==> src/rtl/key_pkg.sv <==
// Shared types and defaults for the key debouncer.
// Latency: none (declarations only); backpressure: none.
package key_pkg;

  typedef enum logic [1:0] {
    UP        = 2'd0,
    WAIT_DOWN = 2'd1,
    DOWN      = 2'd2,
    WAIT_UP   = 2'd3
  } key_state_t;

  localparam int DEF_TICK_DIV       = 50000;
  localparam int DEF_STABLE_SAMPLES = 20;

  // Index width that stays legal for a single-key build.
  function automatic int idx_w(input int n);
    return (n > 1) ? $clog2(n) : 1;
  endfunction

endpackage

==> src/rtl/key_debounce_if.sv <==
// Key pins in, debounced level/pulse/priority outputs back to the consumer.
// Latency: none (wiring only); backpressure: none, all outputs are free-running.
interface key_debounce_if #(
  parameter int NUM_KEYS = 4
) ();
  import key_pkg::*;

  localparam int IDX_W = idx_w(NUM_KEYS);

  logic [NUM_KEYS-1:0] key_in;
  logic [NUM_KEYS-1:0] key_level;
  logic [NUM_KEYS-1:0] key_press;
  logic [NUM_KEYS-1:0] key_release;
  logic                any_press;
  logic [IDX_W-1:0]    last_key;

  modport master (
    input  key_in,
    output key_level, key_press, key_release, any_press, last_key
  );

  modport slave (
    output key_in,
    input  key_level, key_press, key_release, any_press, last_key
  );
endinterface

==> src/rtl/key_debounce_fsm.sv <==
// One key: 2-flop synchroniser, tick-sampled stability FSM, registered pulses.
// Latency: 2 + TICK_DIV*STABLE_SAMPLES + 1 clk worst case; backpressure: none.
module key_debounce_fsm
  import key_pkg::*;
#(
  parameter int STABLE_SAMPLES = DEF_STABLE_SAMPLES,
  parameter bit KEY_ACTIVE_LOW = 1'b1
) (
  input  logic clk,
  input  logic rst_n,
  input  logic tick,
  input  logic key_raw,
  output logic key_level,
  output logic key_press,
  output logic key_release,
  output logic press_nxt
);

  localparam int              CNT_W    = $clog2(STABLE_SAMPLES + 1);
  localparam logic [CNT_W-1:0] CNT_LAST = CNT_W'(STABLE_SAMPLES - 1);
  localparam logic [CNT_W-1:0] CNT_MAX  = CNT_W'(STABLE_SAMPLES);
  localparam logic             IDLE_LVL = KEY_ACTIVE_LOW;

  logic             sync1_q, sync1_d;
  logic             sync2_q, sync2_d;
  key_state_t       state_q, state_d;
  logic [CNT_W-1:0] cnt_q, cnt_d;
  logic             level_q, level_d;
  logic             press_q, press_d;
  logic             release_q, release_d;
  logic             sample;

  always_ff @(posedge clk) begin
    if (!rst_n) begin
      sync1_q   <= IDLE_LVL;
      sync2_q   <= IDLE_LVL;
      state_q   <= UP;
      cnt_q     <= '0;
      level_q   <= 1'b0;
      press_q   <= 1'b0;
      release_q <= 1'b0;
    end else begin
      sync1_q   <= sync1_d;
      sync2_q   <= sync2_d;
      state_q   <= state_d;
      cnt_q     <= cnt_d;
      level_q   <= level_d;
      press_q   <= press_d;
      release_q <= release_d;
    end
  end

  always_comb begin
    sync1_d = key_raw;
    sync2_d = sync1_q;
    sample  = KEY_ACTIVE_LOW ? ~sync2_q : sync2_q;
  end

  always_comb begin
    state_d   = state_q;
    cnt_d     = cnt_q;
    level_d   = level_q;
    press_d   = 1'b0;
    release_d = 1'b0;
    if (tick) begin
      case (state_q)
        UP: begin
          if (sample) begin
            if (STABLE_SAMPLES == 1) begin
              state_d = DOWN;
              level_d = 1'b1;
              press_d = 1'b1;
            end else begin
              state_d = WAIT_DOWN;
              cnt_d   = CNT_W'(1);
            end
          end
        end
        WAIT_DOWN: begin
          if (!sample) begin
            // Bounce: abandon the candidate press silently.
            state_d = UP;
            cnt_d   = '0;
          end else if (cnt_q == CNT_LAST) begin
            state_d = DOWN;
            cnt_d   = '0;
            level_d = 1'b1;
            press_d = 1'b1;
          end else begin
            cnt_d = (cnt_q == CNT_MAX) ? cnt_q : cnt_q + CNT_W'(1);
          end
        end
        DOWN: begin
          if (!sample) begin
            if (STABLE_SAMPLES == 1) begin
              state_d   = UP;
              level_d   = 1'b0;
              release_d = 1'b1;
            end else begin
              state_d = WAIT_UP;
              cnt_d   = CNT_W'(1);
            end
          end
        end
        WAIT_UP: begin
          if (sample) begin
            state_d = DOWN;
            cnt_d   = '0;
          end else if (cnt_q == CNT_LAST) begin
            state_d   = UP;
            cnt_d     = '0;
            level_d   = 1'b0;
            release_d = 1'b1;
          end else begin
            cnt_d = (cnt_q == CNT_MAX) ? cnt_q : cnt_q + CNT_W'(1);
          end
        end
        default: begin
          state_d = UP;
          cnt_d   = '0;
        end
      endcase
    end
  end

  assign key_level   = level_q;
  assign key_press   = press_q;
  assign key_release = release_q;
  assign press_nxt   = press_d;

endmodule

==> src/rtl/key_debounce.sv <==
// Shared sample tick, per-key debounce FSMs, any_press / last_key priority.
// Latency: 2 + TICK_DIV*STABLE_SAMPLES + 1 clk worst case; backpressure: none.
module key_debounce
  import key_pkg::*;
#(
  parameter int NUM_KEYS       = 4,
  parameter int TICK_DIV       = DEF_TICK_DIV,
  parameter int STABLE_SAMPLES = DEF_STABLE_SAMPLES,
  parameter bit KEY_ACTIVE_LOW = 1'b1
) (
  input  logic           clk,
  input  logic           rst_n,
  key_debounce_if.master kb
);

  localparam int TW    = $clog2(TICK_DIV);
  localparam int IDX_W = idx_w(NUM_KEYS);

  logic [TW-1:0]       tick_cnt_q, tick_cnt_d;
  logic                tick;
  logic [NUM_KEYS-1:0] level, press, rel, press_nxt;
  logic                any_press_q, any_press_d;
  logic [IDX_W-1:0]    last_key_q, last_key_d;

  always_ff @(posedge clk) begin
    if (!rst_n) begin
      tick_cnt_q  <= '0;
      any_press_q <= 1'b0;
      last_key_q  <= '0;
    end else begin
      tick_cnt_q  <= tick_cnt_d;
      any_press_q <= any_press_d;
      last_key_q  <= last_key_d;
    end
  end

  always_comb begin
    tick       = (tick_cnt_q == TW'(TICK_DIV - 1));
    tick_cnt_d = tick ? '0 : tick_cnt_q + TW'(1);
  end

  for (genvar i = 0; i < NUM_KEYS; i++) begin : g_key
    key_debounce_fsm #(
      .STABLE_SAMPLES (STABLE_SAMPLES),
      .KEY_ACTIVE_LOW (KEY_ACTIVE_LOW)
    ) u_fsm (
      .clk         (clk),
      .rst_n       (rst_n),
      .tick        (tick),
      .key_raw     (kb.key_in[i]),
      .key_level   (level[i]),
      .key_press   (press[i]),
      .key_release (rel[i]),
      .press_nxt   (press_nxt[i])
    );
  end

  // Built from next-cycle press flags so any_press/last_key land with key_press.
  always_comb begin
    any_press_d = |press_nxt;
    last_key_d  = last_key_q;
    for (int i = NUM_KEYS - 1; i >= 0; i--) begin
      if (press_nxt[i]) last_key_d = IDX_W'(i);
    end
  end

  assign kb.key_level   = level;
  assign kb.key_press   = press;
  assign kb.key_release = rel;
  assign kb.any_press   = any_press_q;
  assign kb.last_key    = last_key_q;

endmodule

==> src/flat_wrapper.sv <==
// flat-port wrapper written by rule: the top's interface ports become plain ports
module key_debounce_flat import key_pkg::*;
#(
  parameter int NUM_KEYS       = 4,
  parameter int TICK_DIV       = DEF_TICK_DIV,
  parameter int STABLE_SAMPLES = DEF_STABLE_SAMPLES,
  parameter bit KEY_ACTIVE_LOW = 1'b1
)
  (clk, rst_n, kb_key_in, kb_key_level, kb_key_press, kb_key_release, kb_any_press, kb_last_key);
  key_debounce_if #(.NUM_KEYS(NUM_KEYS)) kb_i ();
  input  logic clk;
  input  logic rst_n;
  input wire logic [$bits(kb_i.key_in)-1:0] kb_key_in;
  output wire logic [$bits(kb_i.key_level)-1:0] kb_key_level;
  output wire logic [$bits(kb_i.key_press)-1:0] kb_key_press;
  output wire logic [$bits(kb_i.key_release)-1:0] kb_key_release;
  output wire logic [$bits(kb_i.any_press)-1:0] kb_any_press;
  output wire logic [$bits(kb_i.last_key)-1:0] kb_last_key;
  assign kb_i.key_in = kb_key_in;
  assign kb_key_level = kb_i.key_level;
  assign kb_key_press = kb_i.key_press;
  assign kb_key_release = kb_i.key_release;
  assign kb_any_press = kb_i.any_press;
  assign kb_last_key = kb_i.last_key;
  key_debounce #(.NUM_KEYS(NUM_KEYS), .TICK_DIV(TICK_DIV), .STABLE_SAMPLES(STABLE_SAMPLES), .KEY_ACTIVE_LOW(KEY_ACTIVE_LOW)) u_core (.clk(clk), .rst_n(rst_n), .kb(kb_i));
endmodule
==> config.mk <==
export PLATFORM = ihp-sg13g2
export DESIGN_NAME = key_debounce_flat
export DESIGN_NICKNAME = d
export VERILOG_FILES = /design/src/rtl/key_pkg.sv /design/src/rtl/key_debounce_if.sv /design/src/rtl/key_debounce_fsm.sv /design/src/rtl/key_debounce.sv /design/src/flat_wrapper.sv
export SDC_FILE = /design/constraint.sdc
export NUM_CORES = 1
export LEC_CHECK = 0
export ABC_AREA = 1
export BUFFER_PORTS_ARGS = -buffer_cell sg13g2_buf_2
export CAP_MARGIN = 20
export CELL_PAD_IN_SITES_DETAIL_PLACEMENT = 2
export CELL_PAD_IN_SITES_GLOBAL_PLACEMENT = 2
export CORE_ASPECT_RATIO = 0.9
export CORE_MARGIN = 20
export CORE_UTILIZATION = 36
export DETAILED_ROUTE_END_ITERATION = 10
export PLACE_DENSITY_LB_ADDON = 0.1
export SLEW_MARGIN = 20
export SYNTH_ARGS = -nofsm -noshare
export SYNTH_HDL_FRONTEND = slang
export SYNTH_HIERARCHICAL = 1
export SYNTH_SLANG_ARGS = --single-unit
export TNS_END_PERCENT = 5
==> constraint.sdc <==
create_clock -name clk -period 2.5 [get_ports clk]
set_input_delay 0 -clock clk [delete_from_list [all_inputs] [get_ports clk]]
set_output_delay 0 -clock clk [all_outputs]
set_load 0.005 [all_outputs]
Word-level counts from Yosys, hierarchy flattened

Index checks and enable logic that the tools add are counted.

Flip-flop bits (word level): 67
Bits in latches: 0
RAM bits: 0
Bits in read-only memories: 0
Input port bits: 6
Output and inout port bits: 15
Word-level logic and storage cells: 216
Memories: 0

Add/subtract/negate cells: 5
$mul: 0
Div/mod/pow operators: 0
Order comparisons: 0
Equal/unequal tests: 53
Shift operators: 0
Muxes and demuxes: 95
Bitwise operators: 1
Reduce and logical (&&, ||, !) cells: 30

Operators with widths:

| operator              | number |
|---|---|
| $mux 5                | 24 |
| $pmux 5 s4            | 4 |
| $mux 2                | 26 |
| $ne 2x2->1 const B    | 24 |
| $eq 5x5->1 const B    | 8 |
| $mux 1                | 33 |
| $pmux 2 s4            | 4 |
| $ne 3x3->1 const B    | 8 |
| $reduce_and 6->1      | 4 |
| $add 5x1->5 const B   | 4 |
| $reduce_and 5->1      | 4 |
| $add 16x1->16 const B | 1 |
| $eq 16x16->1 const B  | 1 |
| $eq 2x2->1 const B    | 8 |
| $reduce_and 4->1      | 4 |
| $reduce_and 3->1      | 4 |
| $reduce_bool 2->1     | 5 |
| $eq 2x1->1 const B    | 4 |
| $logic_not 2->1       | 4 |
| $pmux 1 s2            | 4 |
| $reduce_or 2->1       | 2 |
| $reduce_or 4->1       | 1 |
| $reduce_bool 3->1     | 1 |
| $reduce_or 3->1       | 1 |
| $not 1->1             | 1 |

Logic depth before layout (Yosys ltp)

Gate-level depths: netlist (run 1).

Depth in word-level cells: 8
Depth in mapped cells: 10
Mapped depth without buffers: 10

Hierarchy

Netlist (run 1), hierarchy kept.

Modules (own cells, without submodules):

| module                                        | instances | cells each | area an instance (µm²) | sequential area each (µm²) |
|---|---|---|---|---|
| key_debounce_fsm at u_core.g_key[1].u_fsm ... | 2         | 80         | 1261.0                 | 587.9 |
| key_debounce                                  | 1         | 99         | 1589.4                 | 930.8 |
| key_debounce_fsm at u_core.g_key[0].u_fsm     | 1         | 78         | 1143.1                 | 587.9 |
| key_debounce_fsm at u_core.g_key[2].u_fsm     | 1         | 77         | 1110.4                 | 587.9 |

Least setup slack after synthesis (run 1)

No wires, ideal clock.

Path kind: register -> register
Start point: register u_core.tick_cnt_q[0]
End point: register u_core.last_key_q[1], in the netlist u_core/kb.last_key[1]
Library setup time: 0.139 ns
Arrival time: 1.819 ns
Data required time: 2.361 ns
Slack: 0.542 ns
Stages on the path, launching flop included: 9
Buffers on the path: 0
Clock period less this slack: 1.958 ns
Cell sequence: dfrbpq_1 > nand2_2 > nor3_2 > inv_1 > nor4_1 > inv_1 > nor4_1 > nor3_1 > nor4_1

Cells in the longest elaborated chain, start to end: 3
Elaborated cells on any way between the ends: 8
Those cells by class: eq/ne (1); mux (5); reduce/logical (2)

Ends and longest elaborated chain:

| item                                        | RTL line               | RTL |
|---|---|---|
| start: declaration                          | key_debounce.sv:19     | `logic [TW-1:0] tick_cnt_q, tick_cnt_d;` |
| start signal: assignment                    | key_debounce.sv:31     | `tick_cnt_q <= tick_cnt_d;` |
| $eq 16x16->1 (*)                            | key_debounce.sv:38     | `tick = (tick_cnt_q == TW'(TICK_DIV - 1));` |
| named net u_core.tick                       | key_debounce.sv:20     | `logic tick;` |
| $mux 1 (*)                                  | key_debounce_fsm.sv:65 | `if (tick) begin` |
| named net u_core.press_nxt[2]               | key_debounce.sv:21     | `logic [NUM_KEYS-1:0] level, press, rel, press_nxt;` |
| $mux 2 or $reduce_bool 2->1 (tied branches) | --                     |  |
| end signal: assignment                      | key_debounce.sv:33     | `last_key_q <= last_key_d;` |
| end: declaration                            | key_debounce.sv:23     | `logic [IDX_W-1:0] last_key_q, last_key_d;` |

The timed path passes the listed nets; every way through them passes the cells marked *.
A chain may end at the register's enable or synchronous reset.

Worst setup path after layout (run 1)

Start point: register u_core.tick_cnt_q[0]
End point: register u_core.last_key_q[0], in the netlist u_core/kb.last_key[0]

Elaborated cells on any way between the ends: 9
Those cells by class: eq/ne (1); mux (6); reduce/logical (2)

RTL lines:

| item                               | RTL line |
|---|---|
| $eq 16x16->1                       | key_debounce.sv:38 |
| named net u_core.tick              | key_debounce.sv:20 |
| $mux 1                             | key_debounce_fsm.sv:65 |
| named net u_core.press_nxt[3]      | key_debounce.sv:21 |
| $reduce_bool 3->1 (no source line) | -- |

The timed path passes the listed nets, and every way through them passes these cells.

==> qor_table.md, run 1 <==
| Metric | Reported |
| --- | --- |
| Wire length of the first global-routing pass | 20000 um |
| Stage delay of the slowest cell on the critical path | 250 ps |
| Period Utilization, post-route | 68.5% |
| Library cell appearing most often on the critical path | sg13g2_nor2_1 |
| Total of hold buffers inserted after clock tree synthesis | 6 |
| Area contributors post-synth | sg13g2_dfrbpq_1, sg13g2_nand2_1, sg13g2_nor2_1 |
| Endpoint of the lowest-slack register-to-register path | u_core/kb.last_key[0] |
| Max Clk Rate | 584 MHz |
| Width of the die | 180 um |
| Area Overhead vs Synth | 23.6% |
| Overflow left after global routing | 0 |
| Average footprint of a synthesized cell | 15.4 um^2 |
| Synth Warn # | 8 |
| Average wire per standard cell | 22.5 um |
| Pins over their fanout limit | 1 |
| Worst-case hold slack | 242 ps |
| Cts repair resizes | 0 |
| Cell area after layout | 0.00787 mm^2 |
| Overall Global Routing Usage | 5.79% |
| Leakage | 586 nW |
| Number of nets in the finished design | 531 |
| Max Cap Viol | 0 |
| Pin count of the biggest net entering global routing | 17 |
| Worst Skew | 6.58 ps |
| # clock sinks | 67 |
| Max-slew headroom at the worst pin | 87.3% |
| Vias post-DR | 2776 |
| Count of H-tree levels built during CTS | 4 |
| Area share of and/or/nand/nor cells after synthesis | 34.4% |
| Proportion of synthesized chip area in sequential cells | 51.6% |
| Combinational family with the most area after synthesis | simple AND/OR/NAND/NOR gates |
| Unique masters post-synth | 26 |
| Source-to-sink clock delay at the later pin of the worst-skew pair | 300 ps |
| CORE AREA | 0.0169 mm^2 |
| Final ANT Viol Nets | 0 |
| TritonCTS Buffers | 17 |
| Critical path start-end classification | flip-flop to flip-flop |
| Syn Inst Count | 414 |
| Ratio of cells with drive above 1 in the final layout | 17.2% |
| Required time worst endpoint | 2660 ps |
| End point of the critical path | u_core/kb.last_key[0] |
| Number of tap cells added at floorplan | 0 |
| Worst setup EP type | flip-flop |
| Most used flip-flop cell after synthesis | sg13g2_dfrbpq_1 |
| #FFs+latches synth | 67 |
| Max-slew violation count | 0 |
| Sum of net half-perimeters after detailed placement | 8790 um |
| Post-detailed-placement cell area | 0.00695 mm^2 |
| Syn Std Cell Area | 0.00636 mm^2 |
| Setup bufs post-CTS | 0 |
| Final Power | 2.89 mW |
| Ports placed on the boundary | 21 |
| Number of buffers added on ports | 20 |
| Fin Setup TNS | 0 ps |
| Peak supply drop | 0.00665 V |
| Setup-failing EPs final | 0 |
| Cell taking the most area after synthesis | sg13g2_dfrbpq_1 |
| Fraction of synthesized area in multiplexers | 0% |
| Vias per cell | 5.18 |
| Overall die area | 0.0299 mm^2 |
| Worst setup SP type | flip-flop |
| CTS clk-pin slew, worst paths | 30 ps |
| Drt initial violations | 115 |
| Share of the synthesized netlist area taken by xor and xnor gates | 1.82% |
| DR pass1 iterations | 4 |
| CTS Root Cell | sg13g2_buf_8 |
| Minimum period implied by the final worst setup slack | 1710 ps |
| Worst path arrival time | 1870 ps |
| Height of the die | 166 um |
| Outcome | complete, but fails checks |
| Tightest Pin Transition | 318 ps |
| Source of the critical timing path | u_core/tick_cnt_q[0] |
| Initial antenna violation count | 0 |
| Critical Path Slowest Stage Cell | sg13g2_buf_1 |
| Reg2Reg Setup Slack | 790 ps |
| Kind of path behind the tightest hold check | input pin to flip-flop |
| Power per standard cell area | 367 mW/mm^2 |
| Max FO, Critical Path | 8 |
| Number of antenna cells inserted | 0 |
| Share of the synthesized area in compound gates (AO/OA/AOI/OAI) | 5.16% |
| Worst r2r src | u_core/tick_cnt_q[0] |
| Violations in the final reports | fanout limit |
| Depth of the worst register-to-register path | 12 |
| Most frequent cells in the layout | sg13g2_dfrbpq_1, sg13g2_tiehi, sg13g2_inv_1 |
| Via count of the first global-routing pass | 3082 |
| RSZ-0062 raised after global routing | false |
| Fillcell total | 1119 |
| Deepest clock path buffer count | 2 |
| Fraction of synthesized cell area taken by the top area cell type | 51.6% |
| Standard-cell rows | 32 |
| Starting density of the core | 37.7% |
| Clock tree from TritonCTS | done |
| Critical path cell sequence | nand2_2 -> nor3_2 -> inv_1 -> nor4_1 -> buf_1 -> buf_1 -> nand2_2 -> nor2_2 -> nor2_1 -> nor2_1 -> nor2_1 -> nor3_1 |
| Final weighted congestion in routability-driven placement | 0.500 |
| Residual DRC | 0 |
| Detailed Route WL | 12000 um |
| Hold violation total from the final report | 0 |
-- critical path: cells and delay by family, from the launching register on --
family                 cells  cell delay [ps]
and+or+nand+nor            9              860
buffers and inverters      3              530
DFF                        1              200
-- through the flow --
stage / setup WS (ps) / util [%] / instances
2_1_floorplan: 542 / - / 476
3_3_place_gp: 888 / 41.1 / 500
3_5_place_dp: 787 / 41.1 / 500
4_1_cts: 764 / 46.6 / 536
5_1_grt: 599 / 46.6 / 536
6_report: 787 / 46.6 / 536
-- layout make-up --
type	instances	area (um^2)	area share [%]
tie	67	486	6.18
inverter	55	305	3.87
multi-input combinational	283	2640	33.5
timing repair buffer	34	337	4.29
sequential	67	3280	41.7
clock inverter	13	70.8	0.899
clock buffer	17	749	9.52
-- sequential cells by signal, summed over array words and instances, names as in the netlist, 2 cells and up --
| register | flops |
|---|---|
| u_core/g_key.u_fsm/sync2_q | 4 |
| u_core/tick_cnt_q | 16 |
| u_core/g_key.u_fsm/cnt_q | 20 |
| u_core/g_key.u_fsm/sync1_q | 4 |
| u_core/g_key.u_fsm/key_level | 4 |
| u_core/g_key.u_fsm/key_press | 4 |
| u_core/g_key.u_fsm/state_q | 8 |
| u_core/kb.last_key | 2 |
| u_core/g_key.u_fsm/key_release | 4 |
-- report_power, final --
| part | total [mW] | internal (mW) | switching (mW) |
|---|---|---|---|
| combinational | 0.0494 | 0.0157 | 0.0336 |
| sequential | 1.45 | 1.45 | 0.00370 |
| clock | 1.38 | 0.972 | 0.411 |
-- worst min path at each step --
stage | slack, ps | from | cells past startpoint | endpoint
floorplan | 70 | rst_n | 1 | u_core/g_key[0].u_fsm/sync1_q
CTS | 230 | kb_key_in[2] | 3 | u_core/g_key[2].u_fsm/sync1_q
detailed placement | 170 | kb_key_in[1] | 2 | u_core/g_key[1].u_fsm/sync1_q
global route | 220 | kb_key_in[1] | 3 | u_core/g_key[1].u_fsm/sync1_q
global placement | 160 | kb_key_in[1] | 2 | u_core/g_key[1].u_fsm/sync1_q
finish | 240 | kb_key_in[1] | 3 | u_core/g_key[1].u_fsm/sync1_q
-- synth_stat cells (3+ instances only) --
cell	number
sg13g2_nor3_1	23
sg13g2_dfrbpq_1	67
sg13g2_xnor2_1	6
sg13g2_a21oi_1	23
sg13g2_nor2b_1	6
sg13g2_or2_1	4
sg13g2_nor2_1	54
sg13g2_nor4_1	3
sg13g2_o21ai_1	10
sg13g2_nor2_2	8
sg13g2_nand2b_1	9
sg13g2_nand3_1	25
sg13g2_tiehi	5
sg13g2_nand2_1	54
sg13g2_inv_1	52
sg13g2_nor2b_2	5
sg13g2_nor3_2	12
sg13g2_nand4_1	4
sg13g2_inv_2	3
sg13g2_nand2_2	24
sg13g2_nand3b_1	8
-- layer usage --
layer   track usage, %  up-vias  routed length (um)
Metal5               0        -                   0
Metal4               0        0                  38
Metal3            8.48       10                4880
Metal2            15.5     1224                7130
Metal1               -     1542                   -
-- cell families (layout without fill, tap and decap cells) --
logic type | after synthesis | in the layout
flip-flops | 67 | 67
AND/OR/NAND/NOR | 240 | 240
buffers and inverters | 59 | 119
other | 5 | 67
AO/OA/AOI/OAI | 35 | 35
XOR/XNOR | 8 | 8
(Power assumes the default switching activity.)
==> run 2, diff against run 1 <==
Clock period 2.5 ns to 1.6 ns, I/O delays scaled along.
==> run 2 against run 1 <==
Net effect: the flow still finishes with violations (fanout limit); maximum frequency increased by 14%; clock skew grew 1.5 ps; register-to-register slack got worse by 690 ps; utilization up 0.85 points; die area stayed put; first-iteration DRC count down 27%; sequential power is 57% higher; routed wire length grew 0.33%; worst hold slack lost 1.3 ps; critical endpoint is now u_core/tick_cnt_q[15]; design area is 1.8% higher.
==> qor_table.md, run 2 (same netlist as run 1, synthesis figures left out) <==
| Metric | Reported | vs previous |
| --- | --- | --- |
| Peak supply drop | 0.0377 V | was 0.00665 V |
| Depth of the worst register-to-register path | 10 | was 12 |
| Drt initial violations | 84 | was 115 |
| Max Clk Rate | 667 MHz | was 584 MHz |
| Deepest clock path buffer count | 2 | unchanged |
| Final Power | 4.51 mW | was 2.89 mW |
| Clock tree from TritonCTS | done | unchanged |
| Storage element area | 0.00329 mm^2 | was 0.00328 mm^2 |
| Fin Setup TNS | 0 ps | unchanged |
| Final ANT Viol Nets | 0 | unchanged |
| CTS Root Cell | sg13g2_buf_8 | unchanged |
| Area Overhead vs Synth | 25.9% | was 23.6% |
| Worst r2r src | u_core/tick_cnt_q[1] | was u_core/tick_cnt_q[0] |
| Reg2Reg Setup Slack | 100 ps | was 790 ps |
| Area of combinational cells with multiple inputs | 0.00266 mm^2 | was 0.00264 mm^2 |
| Leakage | 577 nW | was 586 nW |
| Via count of the first global-routing pass | 3123 | was 3082 |
| Number of tap cells added at floorplan | 0 | unchanged |
| Post-detailed-placement cell area | 0.00698 mm^2 | was 0.00695 mm^2 |
| Number of antenna cells inserted | 0 | unchanged |
| Number of buffers added on ports | 20 | unchanged |
| Initial antenna violation count | 0 | unchanged |
| Pin count of the biggest net entering global routing | 17 | unchanged |
| Average wire per standard cell | 21.9 um | was 22.5 um |
| Final weighted congestion in routability-driven placement | 0.498 | was 0.500 |
| Overflow left after global routing | 0 | unchanged |
| Max-slew violation count | 0 | unchanged |
| Width of the die | 180 um | unchanged |
| Outcome | complete, but fails checks | unchanged |
| DR pass1 iterations | 4 | unchanged |
| TritonCTS Buffers | 17 | unchanged |
| Leading cell type in the layout, fill and taps excluded | sg13g2_tiehi |  |
| Source-to-sink clock delay at the later pin of the worst-skew pair | 290 ps | was 300 ps |
| CORE AREA | 0.0169 mm^2 | unchanged |
| Critical path start-end classification | flip-flop to flip-flop | unchanged |
| Worst setup SP type | flip-flop | unchanged |
| Count of H-tree levels built during CTS | 4 | unchanged |
| Reg with most FFs | u_core/g_key.u_fsm/cnt_q | unchanged |
| Largest register FFs | 20 | unchanged |
| Vias per cell | 5.15 | was 5.18 |
| Setup-failing EPs final | 0 | unchanged |
| RSZ-0062 raised after global routing | true | was false |
| Required time worst endpoint | 1770 ps | was 2660 ps |
| Pins over their fanout limit | 1 | unchanged |
| Sum of net half-perimeters after detailed placement | 8540 um | was 8790 um |
| Worst Skew | 8.12 ps | was 6.58 ps |
| Violations in the final reports | fanout limit | unchanged |
| Period Utilization, post-route | 93.7% | was 68.5% |
| Most frequent cells in the layout | sg13g2_tiehi, sg13g2_dfrbpq_1, sg13g2_inv_1 | was sg13g2_dfrbpq_1, sg13g2_tiehi, sg13g2_inv_1 |
| Stage delay of the slowest cell on the critical path | 200 ps | was 250 ps |
| Endpoint of the lowest-slack register-to-register path | u_core/tick_cnt_q[15] | was u_core/kb.last_key[0] |
| Minimum period implied by the final worst setup slack | 1500 ps | was 1710 ps |
| Overall die area | 0.0299 mm^2 | unchanged |
| Max FO, Critical Path | 4 | was 8 |
| Wire length of the first global-routing pass | 19500 um | was 20000 um |
| Source of the critical timing path | u_core/tick_cnt_q[1] | was u_core/tick_cnt_q[0] |
| Cell area after layout | 0.00801 mm^2 | was 0.00787 mm^2 |
| Starting density of the core | 37.7% | unchanged |
| Library cell appearing most often on the critical path | sg13g2_nor3_2 | was sg13g2_nor2_1 |
| Tightest Pin Transition | 192 ps | was 318 ps |
| Hold violation total from the final report | 0 | unchanged |
| # clock sinks | 67 | unchanged |
| End point of the critical path | u_core/tick_cnt_q[15] | was u_core/kb.last_key[0] |
| Standard-cell rows | 32 | unchanged |
| Overall Global Routing Usage | 5.63% | was 5.79% |
| Detailed Route WL | 12100 um | was 12000 um |
| Number of nets in the finished design | 546 | was 531 |
| Critical Path Slowest Stage Cell | sg13g2_dfrbpq_1 | was sg13g2_buf_1 |
| Critical path cell sequence | nand2_2 -> nor3_2 -> nand4_1 -> nor3_2 -> nand4_1 -> buf_2 -> nor3_2 -> nand2_2 -> nand2b_2 -> nor2b_2 | was nand2_2 -> nor3_2 -> inv_1 -> nor4_1 -> buf_1 -> buf_1 -> nand2_2 -> nor2_2 -> nor2_1 -> nor2_1 -> nor2_1 -> nor3_1 |
| Power per standard cell area | 563 mW/mm^2 | was 367 mW/mm^2 |
| Max Cap Viol | 0 | unchanged |
| Kind of path behind the tightest hold check | input pin to flip-flop | unchanged |
| Ports placed on the boundary | 21 | unchanged |
| Fillcell total | 1132 | was 1119 |
| CTS clk-pin slew, worst paths | 30 ps | about the same |
| Worst path arrival time | 1670 ps | was 1870 ps |
| Worst setup EP type | flip-flop | unchanged |
| Top flop regs | u_core/g_key.u_fsm/cnt_q (20), u_core/tick_cnt_q (16), u_core/g_key.u_fsm/state_q (8) | unchanged |
| Residual DRC | 0 | unchanged |
| Max-slew headroom at the worst pin | 92.3% | was 87.3% |
| Height of the die | 166 um | unchanged |
| Vias post-DR | 2836 | was 2776 |
| Ratio of cells with drive above 1 in the final layout | 18.7% | was 17.2% |
[run 2: changes by cell type in the layout (fill, tap and decap cells not counted), moves of 2 or more]
cell             previous run  this run
sg13g2_nor4_2               0         2
sg13g2_dfrbpq_2             0         2
sg13g2_nor4_1               3         1
sg13g2_buf_1                8        18
sg13g2_dfrbpq_1            67        65
sg13g2_buf_2               20        25
[run 2: layer usage]
| metal | global-route usage, % | wire length [um] |
|---|---|---|
| Metal3 | 8.84 | 5070 |
| Metal5 | 0 | 0 |
| Metal2 | 14.3 | 6990 |
| Metal4 | 0 | 29 |
[run 2: layout make-up]
class	count	share of cell area [%]
sequential	67	41.0
multi-input combinational	283	33.2
clock buffer	17	9.35
tie	67	6.07
timing repair buffer	49	5.66
inverter	55	3.83
clock inverter	13	0.883
[run 2: timing repair]
item | CTS | global route
gates resized for setup | 0 | 6
hold endpoints to repair | 9 | 0
setup buffers | 0 | 14
hold buffers | 5 | 0
endpoints found under the setup margin | 0 | 30
[run 2: how the worst min path moves through the flow]
stage | start | end | slack (ps) | cells past startpoint
final | kb_key_in[1] | u_core/g_key[1].u_fsm/sync1_q | 240 | 3
after global routing | kb_key_in[1] | u_core/g_key[1].u_fsm/sync1_q | 230 | 3
after CTS | kb_key_in[3] | u_core/g_key[3].u_fsm/sync1_q | 220 | 3
after detailed placement | kb_key_in[3] | u_core/g_key[3].u_fsm/sync1_q | 170 | 2
after global placement | kb_key_in[1] | u_core/g_key[1].u_fsm/sync1_q | 160 | 2
after floorplan | rst_n | u_core/g_key[0].u_fsm/sync1_q | 70 | 1
[run 2: power breakdown]
| part | internal [mW] | switching (mW) |
|---|---|---|
| clock | 1.52 | 0.640 |
| combinational | 0.0253 | 0.0534 |
| sequential | 2.27 | 0.00577 |
| total | 3.81 | 0.699 |
[run 2: stage by stage]
step | utilization (%) | hold WS (ps) | setup WS (ps) | instances
finish | 47.4 | 241 | 100 | 551
global route | 47.4 | 233 | -59.9 | 551
CTS | 46.6 | 216 | 55.0 | 537
detailed placement | 41.3 | 166 | 63.0 | 502
global placement | 41.3 | 161 | 169 | 502
floorplan | - | 73.3 | 22.6 | 476
[run 2: critical path: cells and delay by family (launching register included)]
kind	cells	cell delay (ps)
AND/OR/NAND/NOR	9	1090
flip-flops	1	200
buffers and inverters	1	110
==> run 3, diff against run 2 <==
Settings changed: CORE_UTILIZATION 36 to 40, CTS_CLUSTER_SIZE from default to 8.
==> run 3 against run 2 <==
Net effect: the flow finishes with violations (fanout limit, setup timing); sequential power is essentially flat; power decreased by 19%; via count up 1.6%; critical path type unchanged; non-clock buffer count stayed put; largest cell class unchanged; design area fell by 4.2%.
==> qor_table.md, run 3 (same netlist as run 1, synthesis figures left out) <==
| Metric | Reported | vs previous |
| --- | --- | --- |
| Source-to-sink clock delay at the later pin of the worst-skew pair | 340 ps | was 290 ps |
| Cell area after layout | 0.00768 mm^2 | was 0.00801 mm^2 |
| Worst Skew | 4.97 ps | was 8.12 ps |
| Vias post-DR | 2882 | was 2836 |
| Worst r2r src | u_core/tick_cnt_q[0] | was u_core/tick_cnt_q[1] |
| Reg with most FFs | u_core/g_key.u_fsm/cnt_q | unchanged |
| Amount of wire on Metal4 after detailed routing | 69 um | was 29 um |
| Largest register FFs | 20 | unchanged |
| Reg2Reg Setup Slack | -20 ps | was 100 ps |
| Most frequent cells in the layout | sg13g2_tiehi, sg13g2_inv_1, sg13g2_dfrbpq_1 | was sg13g2_tiehi, sg13g2_dfrbpq_1, sg13g2_inv_1 |
| Power per standard cell area | 473 mW/mm^2 | was 563 mW/mm^2 |
| Post-detailed-placement cell area | 0.00698 mm^2 | about the same |
| Via count of the first global-routing pass | 3141 | was 3123 |
| Starting density of the core | 42.4% | was 37.7% |
| Peak supply drop | 0.00952 V | was 0.0377 V |
| Clock tree from TritonCTS | done | unchanged |
| Standard-cell rows | 30 | was 32 |
| Deepest clock path buffer count | 2 | unchanged |
| Overall die area | 0.0276 mm^2 | was 0.0299 mm^2 |
| Final worst slack | -17.3 ps | was 100 ps |
| TritonCTS Buffers | 17 | unchanged |
| Uppermost signal routing layer after detailed routing | Metal4 | unchanged |
| Residual DRC | 0 | unchanged |
| Area Overhead vs Synth | 20.6% | was 25.9% |
| Number of tap cells added at floorplan | 0 | unchanged |
| Kind of path behind the tightest hold check | input pin to flip-flop | unchanged |
| Max Clk Rate | 618 MHz | was 667 MHz |
| # clock sinks | 67 | unchanged |
| Required time worst endpoint | 1820 ps | was 1770 ps |
| DRT Metal2 WL | 7350 um | was 6990 um |
| Max-slew headroom at the worst pin | 90.2% | was 92.3% |
| Overall Global Routing Usage | 6.10% | was 5.63% |
| Height of the die | 160 um | was 166 um |
| Top flop regs | u_core/g_key.u_fsm/cnt_q (20), u_core/tick_cnt_q (16), u_core/g_key.u_fsm/state_q (8) | unchanged |
| Final Power | 3.63 mW | was 4.51 mW |
| Critical path start-end classification | flip-flop to flip-flop | unchanged |
| Max-slew violation count | 0 | unchanged |
| RSZ-0062 raised after global routing | true | unchanged |
| Pin count of the biggest net entering global routing | 17 | unchanged |
| Overflow left after global routing | 0 | unchanged |
| Leading cell type in the layout, fill and taps excluded | sg13g2_tiehi | unchanged |
| Hold violation total from the final report | 0 | unchanged |
| Width of the die | 173 um | was 180 um |
| CORE AREA | 0.0150 mm^2 | was 0.0169 mm^2 |
| Ports placed on the boundary | 21 | unchanged |
| Average wire per standard cell | 22.4 um | was 21.9 um |
| Vias per cell | 5.23 | was 5.15 |
| Final ANT Viol Nets | 0 | unchanged |
| Wire length of the first global-routing pass | 19600 um | was 19500 um |
| Area of combinational cells with multiple inputs | 0.00266 mm^2 | about the same |
| Core utilization of the finished layout | 51.1% | was 47.4% |
| Number of nets in the finished design | 546 | unchanged |
| Detailed Route WL | 12400 um | was 12100 um |
| Outcome | complete, but fails checks | unchanged |
| Leakage | 473 nW | was 577 nW |
| CTS clk-pin slew, worst paths | 30 ps | about the same |
| Max Cap Viol | 0 | unchanged |
| DR pass1 iterations | 4 | unchanged |
| Number of antenna cells inserted | 0 | unchanged |
| Fillcell total | 1002 | was 1132 |
| Worst setup SP type | flip-flop | unchanged |
| Sum of net half-perimeters after detailed placement | 8980 um | was 8540 um |
| Worst path arrival time | 1830 ps | was 1670 ps |
| Worst setup EP type | flip-flop | unchanged |
| Number of buffers added on ports | 20 | unchanged |
| Wire length on Metal3 | 4940 um | was 5070 um |
| Period Utilization, post-route | 101% | was 93.7% |
| Tightest Pin Transition | 245 ps | was 192 ps |
| Source of the critical timing path | u_core/tick_cnt_q[0] | was u_core/tick_cnt_q[1] |
| Ratio of cells with drive above 1 in the final layout | 18.5% | was 18.7% |
| Count of H-tree levels built during CTS | 4 | unchanged |
| Pins over their fanout limit | 1 | unchanged |
| Drt initial violations | 109 | was 84 |
| Violations in the final reports | fanout limit, setup timing | was fanout limit |
| Storage element area | 0.00329 mm^2 | unchanged |
| Start point of the worst hold path | kb_key_in[1] | unchanged |
| Initial antenna violation count | 0 | unchanged |
| Final weighted congestion in routability-driven placement | 0.499 | was 0.498 |
| Max FO, Critical Path | 4 | unchanged |
| CTS Root Cell | sg13g2_buf_4 | was sg13g2_buf_8 |
| Minimum period implied by the final worst setup slack | 1620 ps | was 1500 ps |
| Setup-failing EPs final | 1 | was 0 |
run 3: cell types whose count changed in the layout (fill, tap and decap cells not counted), sizes merged:
cell	before	now
buf	61	60
dlygate4sd3	5	6
run 3: final cells by class:
class	count	area share [%]
tie cells	67	6.33
clock inverters	13	0.922
inverters	55	3.97
flip-flops and latches	67	42.8
multi-input cells	283	34.7
clock buffers	17	5.11
repair buffers	49	6.19
run 3: report_power, final:
group / total (mW) / switching [mW] / internal, mW
clock: 1.28 / 0.506 / 0.778
sequential: 2.27 / 0.00621 / 2.26
combinational: 0.0803 / 0.0537 / 0.0266
run 3: metal layers:
metal / vias up / GRT usage, %
Metal3: 11 / 8.85
Metal2: 1301 / 16.5
Metal4: 0 / 0
Metal1: 1570 / -
Metal5: - / 0
run 3: final timing paths:
kind,endpoint,cells past startpoint
worst min register to register,u_core/g_key[3].u_fsm/sync2_q,1
worst max-delay path,u_core/tick_cnt_q[15],10
worst max register to register,u_core/tick_cnt_q[15],10
worst min-delay path,u_core/g_key[1].u_fsm/sync1_q,3
run 3: repair_timing:
action                                 CTS  global route
gates cloned                             0             0
pin swaps                                0             8
hold buffers                             6             0
setup buffers                            0            13
endpoints found under the hold margin   15             0
setup endpoints to repair                3            36
gates resized for setup                  1             5
run 3: metrics by stage:
step                setup WS [ps]  hold WS [ps]  TNS (ps)  std cells
floorplan                    22.6          73.3         0        476
global placement             92.1           164         0        502
detailed placement           8.44           166         0        502
CTS                         -2.69           183     -2.69        538
global route                 -100           179      -274        551
finish                      -17.3           193     -17.3        551
run 3: critical path: stages, from the launching register on:
cell             delay, ps
sg13g2_dfrbpq_2        200
sg13g2_nand2_2          70
sg13g2_nor3_2          150
sg13g2_nand4_1         240
sg13g2_nor3_2          200
sg13g2_nand4_1         130
sg13g2_buf_2           120
sg13g2_nor3_2          160
sg13g2_nand2_2         100
sg13g2_nand2b_2         40
sg13g2_nor2b_2          90
